**src/rtl/dmem_arbiter.sv**
```systemverilog
// Data-RAM port arbiter: CPU-first priority with a DBG starvation guard
// and a halt handshake that drains CPU reads before granting DBG exclusivity.
module dmem_arbiter #(
  parameter int ADDR_W     = 12,
  parameter int DATA_W     = 32,
  parameter int STARVE_MAX = 8
) (
  input  logic              clk,
  input  logic              rst,
  input  logic              cpu_req,
  input  logic              cpu_we,
  input  logic [31:0]       cpu_addr,
  input  logic [DATA_W-1:0] cpu_wdata,
  output logic              cpu_gnt,
  output logic              cpu_rvalid,
  output logic [DATA_W-1:0] cpu_rdata,
  output logic              cpu_stall,
  input  logic              dbg_req,
  input  logic              dbg_we,
  input  logic [31:0]       dbg_addr,
  input  logic [DATA_W-1:0] dbg_wdata,
  output logic              dbg_gnt,
  output logic              dbg_rvalid,
  output logic [DATA_W-1:0] dbg_rdata,
  input  logic              dbg_halt_req,
  output logic              dbg_halt_ack,
  output logic              mem_en,
  output logic              mem_we,
  output logic [ADDR_W-1:0] mem_addr,
  output logic [DATA_W-1:0] mem_wdata,
  input  logic [DATA_W-1:0] mem_rdata
);

  typedef enum logic [1:0] {
    RUN,
    DRAIN,
    HALTED
  } state_t;

  localparam logic [7:0] SMAX = 8'(STARVE_MAX);

  state_t     state, state_nx;
  logic [7:0] starve_cnt, starve_nx;
  logic       cpu_pend, dbg_pend;
  logic       cpu_win, dbg_win;
  logic       unused;

  // Address bits outside the RAM word index alias by design.
  assign unused = ^{cpu_addr[31:ADDR_W+2], cpu_addr[1:0],
                    dbg_addr[31:ADDR_W+2], dbg_addr[1:0]};

  always_comb begin
    cpu_win = 1'b0;
    dbg_win = 1'b0;
    if (!rst) begin
      if (state == RUN)
        cpu_win = cpu_req && !(dbg_req && starve_cnt == SMAX);
      dbg_win = dbg_req && !cpu_win;
    end
  end

  assign cpu_gnt   = cpu_win;
  assign dbg_gnt   = dbg_win;
  assign mem_en    = cpu_win | dbg_win;
  assign mem_we    = cpu_win ? cpu_we : (dbg_win & dbg_we);
  assign mem_addr  = cpu_win ? cpu_addr[ADDR_W+1:2] :
                     dbg_win ? dbg_addr[ADDR_W+1:2] : '0;
  assign mem_wdata = cpu_win ? cpu_wdata :
                     dbg_win ? dbg_wdata : '0;

  assign cpu_rvalid   = cpu_pend && !rst;
  assign dbg_rvalid   = dbg_pend && !rst;
  assign cpu_rdata    = cpu_rvalid ? mem_rdata : '0;
  assign dbg_rdata    = dbg_rvalid ? mem_rdata : '0;
  assign cpu_stall    = !rst && ((cpu_req && !cpu_win) || state != RUN);
  assign dbg_halt_ack = !rst && state == HALTED;

  always_comb begin
    state_nx  = state;
    starve_nx = starve_cnt;
    unique case (state)
      RUN: begin
        if (dbg_halt_req)
          state_nx = DRAIN;
        if (dbg_req && !dbg_win)
          starve_nx = (starve_cnt == SMAX) ? starve_cnt
                                           : starve_cnt + 8'd1;
        else
          starve_nx = '0;
      end
      DRAIN: begin
        if (!dbg_halt_req)
          state_nx = RUN;
        else if (!cpu_pend)
          state_nx = HALTED;
      end
      HALTED: begin
        if (!dbg_halt_req)
          state_nx = RUN;
      end
      default: state_nx = RUN;
    endcase
  end

  always_ff @(posedge clk) begin
    if (rst) begin
      state      <= RUN;
      starve_cnt <= '0;
      cpu_pend   <= 1'b0;
      dbg_pend   <= 1'b0;
    end else begin
      state      <= state_nx;
      starve_cnt <= starve_nx;
      cpu_pend   <= cpu_win && !cpu_we;
      dbg_pend   <= dbg_win && !dbg_we;
    end
  end

endmodule

```
**config.mk**
```make
export PLATFORM = ihp-sg13g2
export DESIGN_NAME = dmem_arbiter
export DESIGN_NICKNAME = d
export VERILOG_FILES = /design/src/rtl/dmem_arbiter.sv
export SDC_FILE = /design/constraint.sdc
export NUM_CORES = 1
export LEC_CHECK = 0
export ABC_AREA = 1
export BUFFER_PORTS_ARGS = -buffer_cell sg13g2_buf_2
export CAP_MARGIN = 5
export CELL_PAD_IN_SITES_DETAIL_PLACEMENT = 1
export CELL_PAD_IN_SITES_GLOBAL_PLACEMENT = 1
export CORE_MARGIN = 17
export CORE_UTILIZATION = 19
export DETAILED_ROUTE_END_ITERATION = 12
export PLACE_DENSITY = 0.9
export SLEW_MARGIN = 20
export SYNTH_ARGS = -nofsm -noshare
export SYNTH_HDL_FRONTEND = slang
export SYNTH_SLANG_ARGS = --single-unit
export TNS_END_PERCENT = 30
```
**constraint.sdc**
```tcl
create_clock -name clk -period 1.5 [get_ports clk]
set_input_delay 0.375 -clock clk [delete_from_list [all_inputs] [get_ports clk]]
set_output_delay 0.375 -clock clk [all_outputs]
set_load 0.01 [all_outputs]
```
Word-level counts from Yosys, hierarchy flattened
Cells that the tools add are included.

storage, ports and cells
  bits in registers = 12
  latch bits = 0
  memory bits (writable) = 0
  ROM bits = 0
  bits of input ports = 167
  output and inout bits = 116
  memories kept = 0

operators by class
  add/sub/neg operators = 1
  multipliers = 0
  div/mod/pow operators = 0
  $lt $le $gt $ge = 0
  eq/ne operators = 7
  shift-type cells = 0
  multiplexer cells = 18
  bitwise gates (word level) = 2
  reductions and logical operators = 23

operator list
  kind                 count
  $mux 32              4
  $mux 12              2
  $mux 8               2
  $logic_and 1x1->1    11
  $add 8x1->8 const B  1
  $eq 8x4->1 const B   1
  $mux 2               4
  $logic_not 1->1      7
  $ne 2x2->1 const B   3
  $pmux 2 s3           1
  $mux 1               5
  $ne 3x3->1 const B   1
  $reduce_and 3->1     1
  $eq 2x1->1 const B   1
  $eq 2x2->1 const B   1
  $logic_not 2->1      1
  $reduce_and 2->1     1
  $reduce_bool 2->1    1
  $and 1x1->1          1
  $logic_or 1x1->1     1
  $or 1x1->1           1

Logic depth before layout (Yosys ltp)
Gate-level depths: netlist of run 1.

  depth after elaboration = 13
  mapped depth = 10
  gate-level depth less buffers = 10

Least setup slack after synthesis of run 1
OpenSTA, ideal clock, no wires.

  kind = in2out
  start = input dbg_req
  end = output mem_wdata[14]
  arrival time = 1.011 ns
  slack = 0.114 ns
  cell stages on the path = 8
  buffers on the path = 2
  path through = inv_1 nor3_2 nand2_1 nand2_2 nand2_2 buf_4 buf_8 o21ai_1

on the way
  word-level cells in the longest chain between the ends = 10

RTL lines
  what               RTL line  text
  start, declared    18        input logic dbg_req,
  $logic_and 1x1->1  57        cpu_win = cpu_req && !(dbg_req && starve_cnt == SMAX);
  $logic_not 1->1    57
  $logic_and 1x1->1  57
  $mux 1             56        if (state == RUN)
  $mux 1             55        if (!rst) begin
  $logic_not 1->1    58        dbg_win = dbg_req && !cpu_win;
  $logic_and 1x1->1  58
  $mux 1             55
  $mux 32            69        dbg_win ? dbg_wdata : '0;
  $mux 32 *          68        assign mem_wdata = cpu_win ? cpu_wdata :
  end, declared      30        output logic [DATA_W-1:0] mem_wdata,

Every way passes the cells marked *; elsewhere a longest branch is shown, timed or not. The select of a mux whose other input is x is not followed.

Worst setup path after layout of run 1
  start = register starve_cnt[7]
  end = output mem_addr[2]

on the way
  word-level cells in the longest chain between the ends = 11

RTL lines
  what                    RTL line  text
  start, declared         43        logic [7:0] starve_cnt, starve_nx;
  start signal, assigned  113       starve_cnt <= starve_nx;
  $eq 8x4->1 *            57
  $logic_and 1x1->1 *     57
  $logic_not 1->1 *       57
  $logic_and 1x1->1 *     57
  $mux 1 *                56
  $mux 1 *                55
  $logic_not 1->1         58
  $logic_and 1x1->1       58
  $mux 1                  55
  $mux 12                 67        dbg_win ? dbg_addr[ADDR_W+1:2] : '0;
  $mux 12 *               66        assign mem_addr = cpu_win ? cpu_addr[ADDR_W+1:2] :
  end, declared           29        output logic [ADDR_W-1:0] mem_addr,

Marks and branches as above.

==> run_results.csv, run 1 <==
group,metric,value,unit
run_status,status,"finished with violations",
run_status,violations,"negative setup slack",
power,combPwrFrac,43.2,%
sta,rsz0062_at_grt,"yes",
setup_path,cp.required,1.12,ns
yosys,synth.largest_area_cell,"nor2_1",
global_routing,first_global_vias,3098,
cts,cts_buffer_depth,2,
die,dieArea,26300,um^2
sta,slew_violations,0,
global_routing,grtUsagemetal3,12.8,%
power,p_total,1040,uW
power,p_per_area,174,nW/um^2
die,die-width,162,um
sta,fin_crit,1.60,ns
drt,drc,0,
layout,drive_gt1_share,45.2,%
setup_path,reg2reg_from,"starve_cnt[7]",
placed_design,port_buffers,242,
layout,fin_util,37.5,%
die,pin_count,283,
setup_path,endpoint,"mem_addr[2]",
drt,dr_wl_metal4,209,um
sta,setup_viol,47,
power,internal_power,752,uW
yosys,synth_warnings,1,
placed_design,dp_cells,622,
yosys,synth_seq_cells,12,
sta,drv_fanout,0,
power,clockPowerShare,13.7,%
sta,finalHoldViolations,0,
drt,vias,2890,
power,switchingPower,285,uW
sta,finalWorstSetupSlack,-0.0997,ns
cts,root_buffer,"buf_4",
die,n_tap_cell,0,
setup_path,worstPathArrival,1.22,ns
die,initial_core_util,19.6,%
sta,slew_headroom,90.0,%
drt,routed_via_density,4.51,
sta,skew,0.00550,ns
yosys,syn_inst,342,
power,p_seq_share,43.1,%
sta,setup-tns-final,-3.02,ns
power,sw_frac_of_total,27.5,%
yosys,synthTopCellsByArea,"nor2_1 (19%), dfrbpq_1 (19%), inv_1 (15%)",
layout,area_growth,91.6,%
setup_path,rr_worst_depth,14,
layout,nets,810,
die,die_h,162,um
yosys,synth_area_per_cell,9.11,um^2
layout,antenna_cells,0,
hold_path,hp-start,"cpu_we",
die,core-area,15900,um^2
setup_path,crit_type,"register to output pin",
global_routing,grtUsagemetal2,18.8,%
cts,cts_sinks,12,
yosys,synth_ff_type,"dfrbpq_1",
sta,max_freq,0.625,GHz
yosys,yosys.area.top_type_share,19.3,%
drt,drtIter0Drc,77,
setup_path,critPathCaptureType,"output pin",
global_routing,top_usage_layer,"Metal2",
setup_path,r2r-end,"starve_cnt[7]",
sta,finalCritPeriodShare,107,%
drt,ant_nets,0,
layout,fill_cells,1365,
placed_design,gp_congestion,0.628,
setup_path,crit_fanout,8,
yosys,syn_area,3120,um^2
yosys,synth-seq-area-share,18.9,%
setup_path,worstSetupStartpointType,"register",
drt,first_pass_iters,4,
drt,wl_metal3,7600,um
run,cap_viol_max_count,0,
cts,htreeDepth,1,
cts,clk_pin_slew,0.05,ns
cts,numCtsBuffers,3,
global_routing,grt_use_metal4,0,%
drt,wl_metal2,7980,um
die,core.rowCount,33,
yosys,synth_cell_types,23,
hold_path,holdPathStages,2,
drt,post_drt_wl_per_cell,24.6,um
layout,fin_cells,641,
hold_path,worstHoldPathType,"primary input to register",
placed_design,dp_hpwl,14200,um
setup_path,worstSetupStartpoint,"starve_cnt[7]",
power,vdd_drop_max,1920,uV
setup_path,reg2reg_slack,0.08,ns
global_routing,grt_overflow_total,0,
global_routing,grt_max_degree,9,
global_routing,grt_first_pass_wirelength,23000,um
cts,cts_tree,"built",
drt,wirelength,15800,um
cts,clock_latency,0.17,ns
sta,tightest_slew,0.251,ns
global_routing,antenna_found_initial,0,
global_routing,grt.total_usage,7.74,%
power,p_leak,0.579,uW
[repair_timing]
action                                  CTS  global route
hold buffers                              0             0
setup buffers                            14             3
endpoints found under the hold margin     0             0
cloned                                    0             0
resized for setup                        28             3
endpoints found under the setup margin   47            57
pin swaps                                 6             6
[worst min path at each step]
stage	slack [ns]	end
after global placement	0.32	starve_cnt[1]
after CTS	0.33	cpu_pend
final	0.33	cpu_pend
after detailed placement	0.35	starve_cnt[1]
after global routing	0.33	cpu_pend
after floorplan	0.30	starve_cnt[1]
[power by group through the flow]
stage	Clock [uW]	Sequential, uW	Combinational (uW)
floorplan	0	450	166
global placement	0	451	387
global route	163	447	491
detailed placement	0	452	407
CTS	149	447	447
finish	142	447	449
[cells in the final DEF (no fill, tap or decap), types with 3 or more instances in the layout]
| cell | netlist | final |
|---|---|---|
| nor2_2 | 3 | 5 |
| nand2_1 | 63 | 60 |
| nor2_1 | 83 | 81 |
| nand3_1 | 7 | 7 |
| buf_2 | 3 | 244 |
| tiehi | 1 | 12 |
| nand2b_1 | 4 | 4 |
| dfrbpq_2 | 0 | 7 |
| buf_8 | 6 | 8 |
| nand2_2 | 4 | 7 |
| inv_1 | 88 | 87 |
| buf_1 | 6 | 37 |
| o21ai_1 | 46 | 46 |
| dfrbpq_1 | 12 | 5 |
| buf_4 | 1 | 13 |
| nor3_1 | 3 | 3 |
[cells in the mapped netlist, types with 2 or more instances]
master / number
nand2b_1: 4
nand3b_1: 2
nand3_1: 7
nand2_2: 4
o21ai_1: 46
nor2b_1: 2
nand2_1: 63
nor3_1: 3
buf_1: 6
nor2_1: 83
dfrbpq_1: 12
inv_1: 88
nor2_2: 3
buf_2: 3
buf_8: 6
a21oi_1: 3
[routing by layer]
metal	part of all wire (%)	vias up
Metal1	-	1597
Metal2	51	1246
Metal3	48	47
Metal4	1.3	0
Metal5	0	-
[kinds of logic after synthesis]
family | after synthesis | share of synthesized area (%)
AND/OR/NAND/NOR | 175 | 43.5
buffers and inverters | 104 | 22.7
AO/OA/AOI/OAI | 49 | 14.3
flip-flops | 12 | 18.9
XOR/XNOR | 1 | 0.466
other | 1 | 0.233
[layout make-up]
| class | count | area [um^2] | share of cell area (%) |
|---|---|---|---|
| repair buffers | 301 | 2910 | 48.7 |
| multi-input cells | 225 | 1840 | 30.8 |
| clock buffers | 3 | 43.5 | 0.730 |
| tie cells | 12 | 87.1 | 1.46 |
| flip-flops and latches | 12 | 601 | 10.1 |
| inverters | 88 | 492 | 8.24 |
[worst max-delay path, stage by stage (launching register included)]
cell	delay [ns]
dfrbpq_2	0.20
nor2_2	0.06
nand2_2	0.06
nor2b_2	0.07
nand2_2	0.06
nand2_2	0.05
nand2_2	0.13
buf_8	0.13
buf_1	0.07
o21ai_1	0.11
buf_2	0.12
[registers in the layout, indices dropped and copies added (netlist names)]
name	cells
state	2
dbg_pend	1
starve_cnt	8
cpu_pend	1
[metrics by stage]
step	instance area (um^2)	hold slack [ns]	worst slack, ns
final	5970	0.334	-0.0997
after global routing	5970	0.329	-0.216
after CTS	5940	0.331	-0.112
after detailed placement	5590	0.345	-0.111
after global placement	5590	0.317	-0.0856
after floorplan	3200	0.297	0.114
Power figures use the tool's default switching activity.
==> run 2: changes to the inputs <==
--- a/config.mk
+++ b/config.mk
@@ -5,15 +5,14 @@
 export SDC_FILE = /design/constraint.sdc
 export NUM_CORES = 1
 export LEC_CHECK = 0
-export ABC_AREA = 1
 export BUFFER_PORTS_ARGS = -buffer_cell sg13g2_buf_2
-export CAP_MARGIN = 5
+export CAP_MARGIN = 20
 export CELL_PAD_IN_SITES_DETAIL_PLACEMENT = 1
 export CELL_PAD_IN_SITES_GLOBAL_PLACEMENT = 1
 export CORE_MARGIN = 17
-export CORE_UTILIZATION = 19
+export CORE_UTILIZATION = 21
 export DETAILED_ROUTE_END_ITERATION = 12
-export PLACE_DENSITY = 0.9
+export PLACE_DENSITY = 0.91
 export SLEW_MARGIN = 20
 export SYNTH_ARGS = -nofsm -noshare
 export SYNTH_HDL_FRONTEND = slang
==> run_results.csv, run 2 <==
group,metric,value,unit
placed_design,dp_hpwl,15500,um
layout,final_cell_mix,"buf_2 (258), and2_1 (68), nand4_1 (50), o21ai_1 (50), nand2_1 (49)",
yosys,synth_ff_type,"dfrbpq_1",
cts,cts_buffer_depth,2,
sta,finalCritPeriodShare,109,%
setup_path,crit_type,"primary input to output pin",
setup_path,worst_path_most_repeated_cell,"buf_16",
layout,largest-register,"starve_cnt",
global_routing,antenna_found_initial,0,
yosys,synth.most_common_cell,"and2_1",
yosys,syn_area,3380,um^2
setup_path,crit_chain,"buf_16 > nor2b_2 > nand4_1 > buf_4 > and2_2 > buf_8 > buf_16 > o21ai_1 > buf_2",
sta,skew,0.00361,ns
yosys,synth_area_per_cell,10.8,um^2
die,initial_core_util,21.5,%
sta,finalHoldViolations,0,
setup_path,reg2reg_from,"starve_cnt[3]",
cts,clk_pin_slew,0.04,ns
setup_path,crit_cells,9,
run_status,status,"finished with violations",
sta,max_freq,0.613,GHz
run_status,violations,"negative setup slack",
global_routing,grt.total_usage,8.56,%
setup_path,cpLargestDelayFamily,"buffers and inverters",
global_routing,first_global_vias,3356,
cts,cts_tree,"built",
sta,hold-worst-slack,0.335,ns
sta,tightest_slew,0.189,ns
cts,root_buffer,"buf_4",
drt,dr_wl_metal4,542,um
layout,reg_top3,"starve_cnt (8), state (2)",
die,die-width,161,um
run,cap_viol_max_count,0,
cts,htreeDepth,1,
yosys,synth_cell_types,24,
layout,antenna_cells,0,
placed_design,port_buffers,242,
hold_path,hp-start,"dbg_we",
layout,final_common_cell,"buf_2",
drt,first_pass_iters,4,
setup_path,worstSetupStartpointType,"primary input",
setup_path,critPathCaptureType,"output pin",
power,p_per_area,171,nW/um^2
global_routing,grt_first_pass_wirelength,25400,um
power,p_total,1090,uW
sta,setup_viol,45,
layout,area_growth,88.7,%
die,die_h,161,um
yosys,synth_warnings,1,
yosys,synth-seq-area-share,17.4,%
die,dieArea,25900,um^2
global_routing,grt_overflow_total,0,
layout,nets,781,
drt,drtIter0Drc,166,
yosys,synth_seq_cells,12,
drt,ant_nets,0,
sta,finalWorstSetupSlack,-0.131,ns
cts,clock_latency,0.17,ns
drt,routed_via_density,5.28,
hold_path,hold_path_end,"dbg_pend",
yosys,synth.largest_area_cell,"and2_1",
sta,rsz0062_at_grt,"yes",
yosys,syn_inst,314,
sta,slew_violations,0,
sta,slew_headroom,92.5,%
drt,vias,3234,
sta,drv_fanout,0,
setup_path,crit_slowest_cell,"o21ai_1",
setup_path,cp.required,1.12,ns
setup_path,r2r-end,"dbg_pend",
sta,fin_crit,1.63,ns
layout,largest_register_ffs,8,
cts,cts_sinks,12,
setup_path,crit_fanout,5,
cts,numCtsBuffers,3,
power,p_leak,0.558,uW
die,n_tap_cell,0,
setup_path,reg2reg_slack,0.45,ns
yosys,netlist_top_cells_count,"and2_1 (70), nand2_1 (50), nand4_1 (50), o21ai_1 (50), buf_1 (26)",
power,vdd_drop_max,1440,uV
global_routing,grt_max_degree,9,
die,pin_count,283,
setup_path,worstPathArrival,1.26,ns
layout,drive_gt1_share,49.0,%
drt,wirelength,17500,um
setup_path,cp_num_buf_inv,5,
yosys,yosys.area.top_type_share,18.8,%
drt,wl_metal3,7740,um
drt,drc,0,
placed_design,gp_congestion,0.623,
hold_path,holdPathStages,2,
die,core-area,15700,um^2
hold_path,worstHoldPathType,"primary input to register",
setup_path,slowest_delay,0.13,ns
setup_path,rr_worst_depth,7,
drt,post_drt_wl_per_cell,28.6,um
drt,wl_metal2,9210,um
yosys,synthTopCellsByArea,"and2_1 (19%), dfrbpq_1 (17%), nand4_1 (16%)",
die,core.rowCount,33,
cts,cts_hold_buf,0,
[run 2: changes by cell type in the layout (fill, tap and decap cells not counted), sizes merged, moves of 2 or more]
cell	change
nand2b	-2
nand3b	-2
nor2b	+3
and2	+69
nor2	-72
nand3	-4
a22oi	+2
nand2	-17
inv	-84
buf	+19
o21ai	+4
xor2	+3
nand4	+49
[run 2: kinds of logic after synthesis]
group	Yosys count	share of synthesized area (%)
AO/OA/AOI/OAI	56	15.1
XOR/XNOR	4	1.72
buffers and inverters	40	11.4
flip-flops	12	17.4
other	1	0.215
AND/OR/NAND/NOR	201	54.2
[run 2: power by group]
group,internal (uW),total [uW],switching [uW]
combinational,269,507,239
clock,73.5,138,63.6
sequential,440,443,2.59
[run 2: cell type report]
cell class                      count  area, um^2
Clock buffer                        3        43.5
Timing Repair Buffer              320        3220
Inverter                            4        21.8
Tie cell                           12        87.1
Fill cell                        1296        9370
Sequential cell                    12         595
Multi-Input combinational cell    261        2410
[run 2: layer usage]
layer	share of wire, %	vias to the layer above	GRT usage [%]
Metal3	44	71	12.9
Metal5	0	-	0
Metal2	53	1491	21.9
Metal1	-	1672	-
Metal4	3.1	0	0.544
[run 2: worst reg2reg max path, stage by stage (launching register included)]
cell	delay [ns]
dfrbpq_2	0.19
nor2b_2	0.11
nand4_1	0.14
buf_4	0.12
and2_2	0.10
buf_4	0.10
buf_8	0.09
nor4_2	0.07
[run 2: worst max-delay path by stage]
stage	from	end	slack, ns
detailed placement	dbg_req	mem_wdata[8]	-0.17
finish	dbg_req	mem_wdata[8]	-0.13
CTS	dbg_req	mem_wdata[8]	-0.14
global placement	dbg_req	mem_wdata[0]	-0.11
global route	starve_cnt[3]	mem_wdata[8]	-0.20
floorplan	dbg_req	mem_wdata[22]	0.10
[run 2: what timing repair did]
item                       CTS  global route
pin swaps                   25            15
gates resized for setup     21             5
setup buffers                2             2
setup endpoints to repair   48            49
[run 2: metrics by stage]
step	cells	util [%]	TNS, ns	setup WS (ns)	instance area, um^2
finish	612	40.5	-3.94	-0.131	6380
CTS	610	40.3	-4.39	-0.139	6350
floorplan	325	-	0	0.104	3460
detailed placement	606	39.1	-5.11	-0.175	6160
global placement	604	39.0	-3.52	-0.114	6140
global route	612	40.5	-6.91	-0.196	6380
==> run 3: changes to the inputs <==
==> constraint.sdc (replaced) <==
create_clock -name clk -period 1.67 [get_ports clk]
set_input_delay 0.4175 -clock clk [delete_from_list [all_inputs] [get_ports clk]]
set_output_delay 0.4175 -clock clk [all_outputs]
set_load 0.01 [all_outputs]
==> run_results.csv, run 3 (synthesis results as in run 2) <==
group,metric,value,unit
run_status,status,"finished with violations",
run_status,violations,"negative setup slack",
sta,max_freq,0.595,GHz
sta,tightest_slew,0.211,ns
setup_path,crit_fanout,8,
hold_path,hp-start,"state[1]",
cts,cts_sinks,12,
setup_path,rr_worst_depth,8,
drt,vias,3244,
setup_path,crit_type,"primary input to output pin",
sta,fin_crit,1.68,ns
sta,finalWorstSetupSlack,-0.0103,ns
placed_design,dp_hpwl,15500,um
cts,cts_hold_buf,0,
sta,slew_violations,0,
die,die-width,161,um
sta,slew_headroom,91.6,%
die,n_tap_cell,0,
sta,drv_fanout,0,
global_routing,grt.total_usage,8.59,%
cts,htreeDepth,1,
placed_design,port_buffers,242,
cts,numCtsBuffers,3,
layout,reg_top3,"starve_cnt (8), state (2)",
power,p_per_area,155,nW/um^2
layout,largest_register_ffs,8,
layout,final_cell_mix,"buf_2 (252), and2_1 (68), nand4_1 (50), o21ai_1 (50), nand2_1 (49)",
drt,drtIter0Drc,249,
hold_path,worstHoldPathType,"register to register",
global_routing,grt_overflow_total,0,
setup_path,cp.required,1.25,ns
die,die_h,161,um
global_routing,grt_max_degree,9,
drt,drc,0,
layout,largest-register,"starve_cnt",
layout,final_area,6370,um^2
cts,cts_tree,"built",
drt,post_drt_wl_per_cell,28.7,um
setup_path,r2r-end,"starve_cnt[6]",
sta,setup_viol,2,
power,vdd_drop_max,1910,uV
setup_path,worstPathArrival,1.26,ns
sta,skew,0.000168,ns
layout,final_common_cell,"buf_2",
drt,ant_nets,0,
global_routing,antenna_found_initial,0,
cts,clock_latency,0.17,ns
layout,area_growth,88.4,%
cts,cts_buffer_depth,2,
setup_path,reg2reg_from,"starve_cnt[1]",
layout,regArea,591,um^2
layout,fin_cells,607,
placed_design,dp_cells,600,
drt,first_pass_iters,4,
layout,drive_gt1_share,47.3,%
layout,multi_input_area,2410,um^2
placed_design,gp_congestion,0.608,
layout,antenna_cells,0,
layout,nets,776,
die,dieArea,25900,um^2
setup_path,critPathCaptureType,"output pin",
run,cap_viol_max_count,0,
drt,wirelength,17400,um
global_routing,first_global_vias,3295,
layout,fill_cells,1300,
hold_path,holdPathStages,1,
sta,rsz0062_at_grt,"yes",
setup_path,worstSetupStartpointType,"primary input",
drt,routed_via_density,5.34,
sta,finalCritPeriodShare,101,%
placed_design,place_area,6010,um^2
die,initial_core_util,21.5,%
cts,root_buffer,"buf_4",
hold_path,hold_path_end,"state[0]",
die,pin_count,283,
setup_path,reg2reg_slack,0.53,ns
die,core-area,15700,um^2
cts,clk_pin_slew,0.04,ns
power,p_leak,0.558,uW
global_routing,grt_first_pass_wirelength,25400,um
sta,finalHoldViolations,0,
die,core.rowCount,33,
==> run 3: cell types whose count changed in the layout (fill, tap and decap cells not counted), sizes merged <==
cell,change
buf,-5
==> run 3: what timing repair did <==
action	in CTS	in global routing
setup buffers	6	2
pin swaps	21	30
endpoints found under the setup margin	49	49
resized for setup	24	5
==> run 3: where the power goes <==
part           internal, uW  total, uW  switching [uW]
clock                  66.1        127            60.0
sequential              395        399            3.96
combinational           243        459             216
total                   704        985             280
==> run 3: worst max-delay path, cell delays in order <==
cell	delay, ns
buf_16	0.05
nor2b_2	0.09
nand4_1	0.09
buf_4	0.11
and2_2	0.11
buf_8	0.10
buf_16	0.08
o21ai_1	0.09
buf_2	0.12
==> run 3: routing by layer <==
| layer | global-route usage (%) | up-vias | routed length (um) |
|---|---|---|---|
| Metal3 | 13.1 | 86 | 7800 |
| Metal4 | 0.175 | 0 | 517 |
| Metal1 | - | 1665 | - |
| Metal5 | 0 | - | 0 |
| Metal2 | 22.2 | 1493 | 9120 |
==> run 3: worst max-delay path by stage <==
| stage | from | endpoint | slack, ns |
|---|---|---|---|
| 3_3_place_gp | dbg_req | mem_wdata[3] | -0.12 |
| 6_report | dbg_req | mem_addr[7] | -0.01 |
| 5_1_grt | dbg_req | mem_wdata[8] | -0.10 |
| 3_5_place_dp | dbg_req | mem_wdata[22] | -0.42 |
| 2_1_floorplan | dbg_req | mem_wdata[22] | 0.19 |
| 4_1_cts | dbg_req | mem_addr[7] | -0.02 |
==> run 3: stage by stage <==
stage               utilization (%)  worst slack [ns]  total power (uW)  TNS (ns)  hold slack [ns]
floorplan                         -             0.189               573         0            0.298
CTS                            40.1           -0.0161               977   -0.0627            0.353
global route                   40.4            -0.104              1030     -3.11            0.321
global placement               37.9            -0.117               801     -3.89            0.318
detailed placement             38.2            -0.421               820    -13.17            0.339
finish                         40.4           -0.0103               985   -0.0118            0.312
==> run 3: final cells by class <==
cell class / instances / share of cell area, %
Timing Repair Buffer: 315 / 50.4
Multi-Input combinational cell: 261 / 37.9
Sequential cell: 12 / 9.29
Tie cell: 12 / 1.37
Clock buffer: 3 / 0.684
Inverter: 4 / 0.370
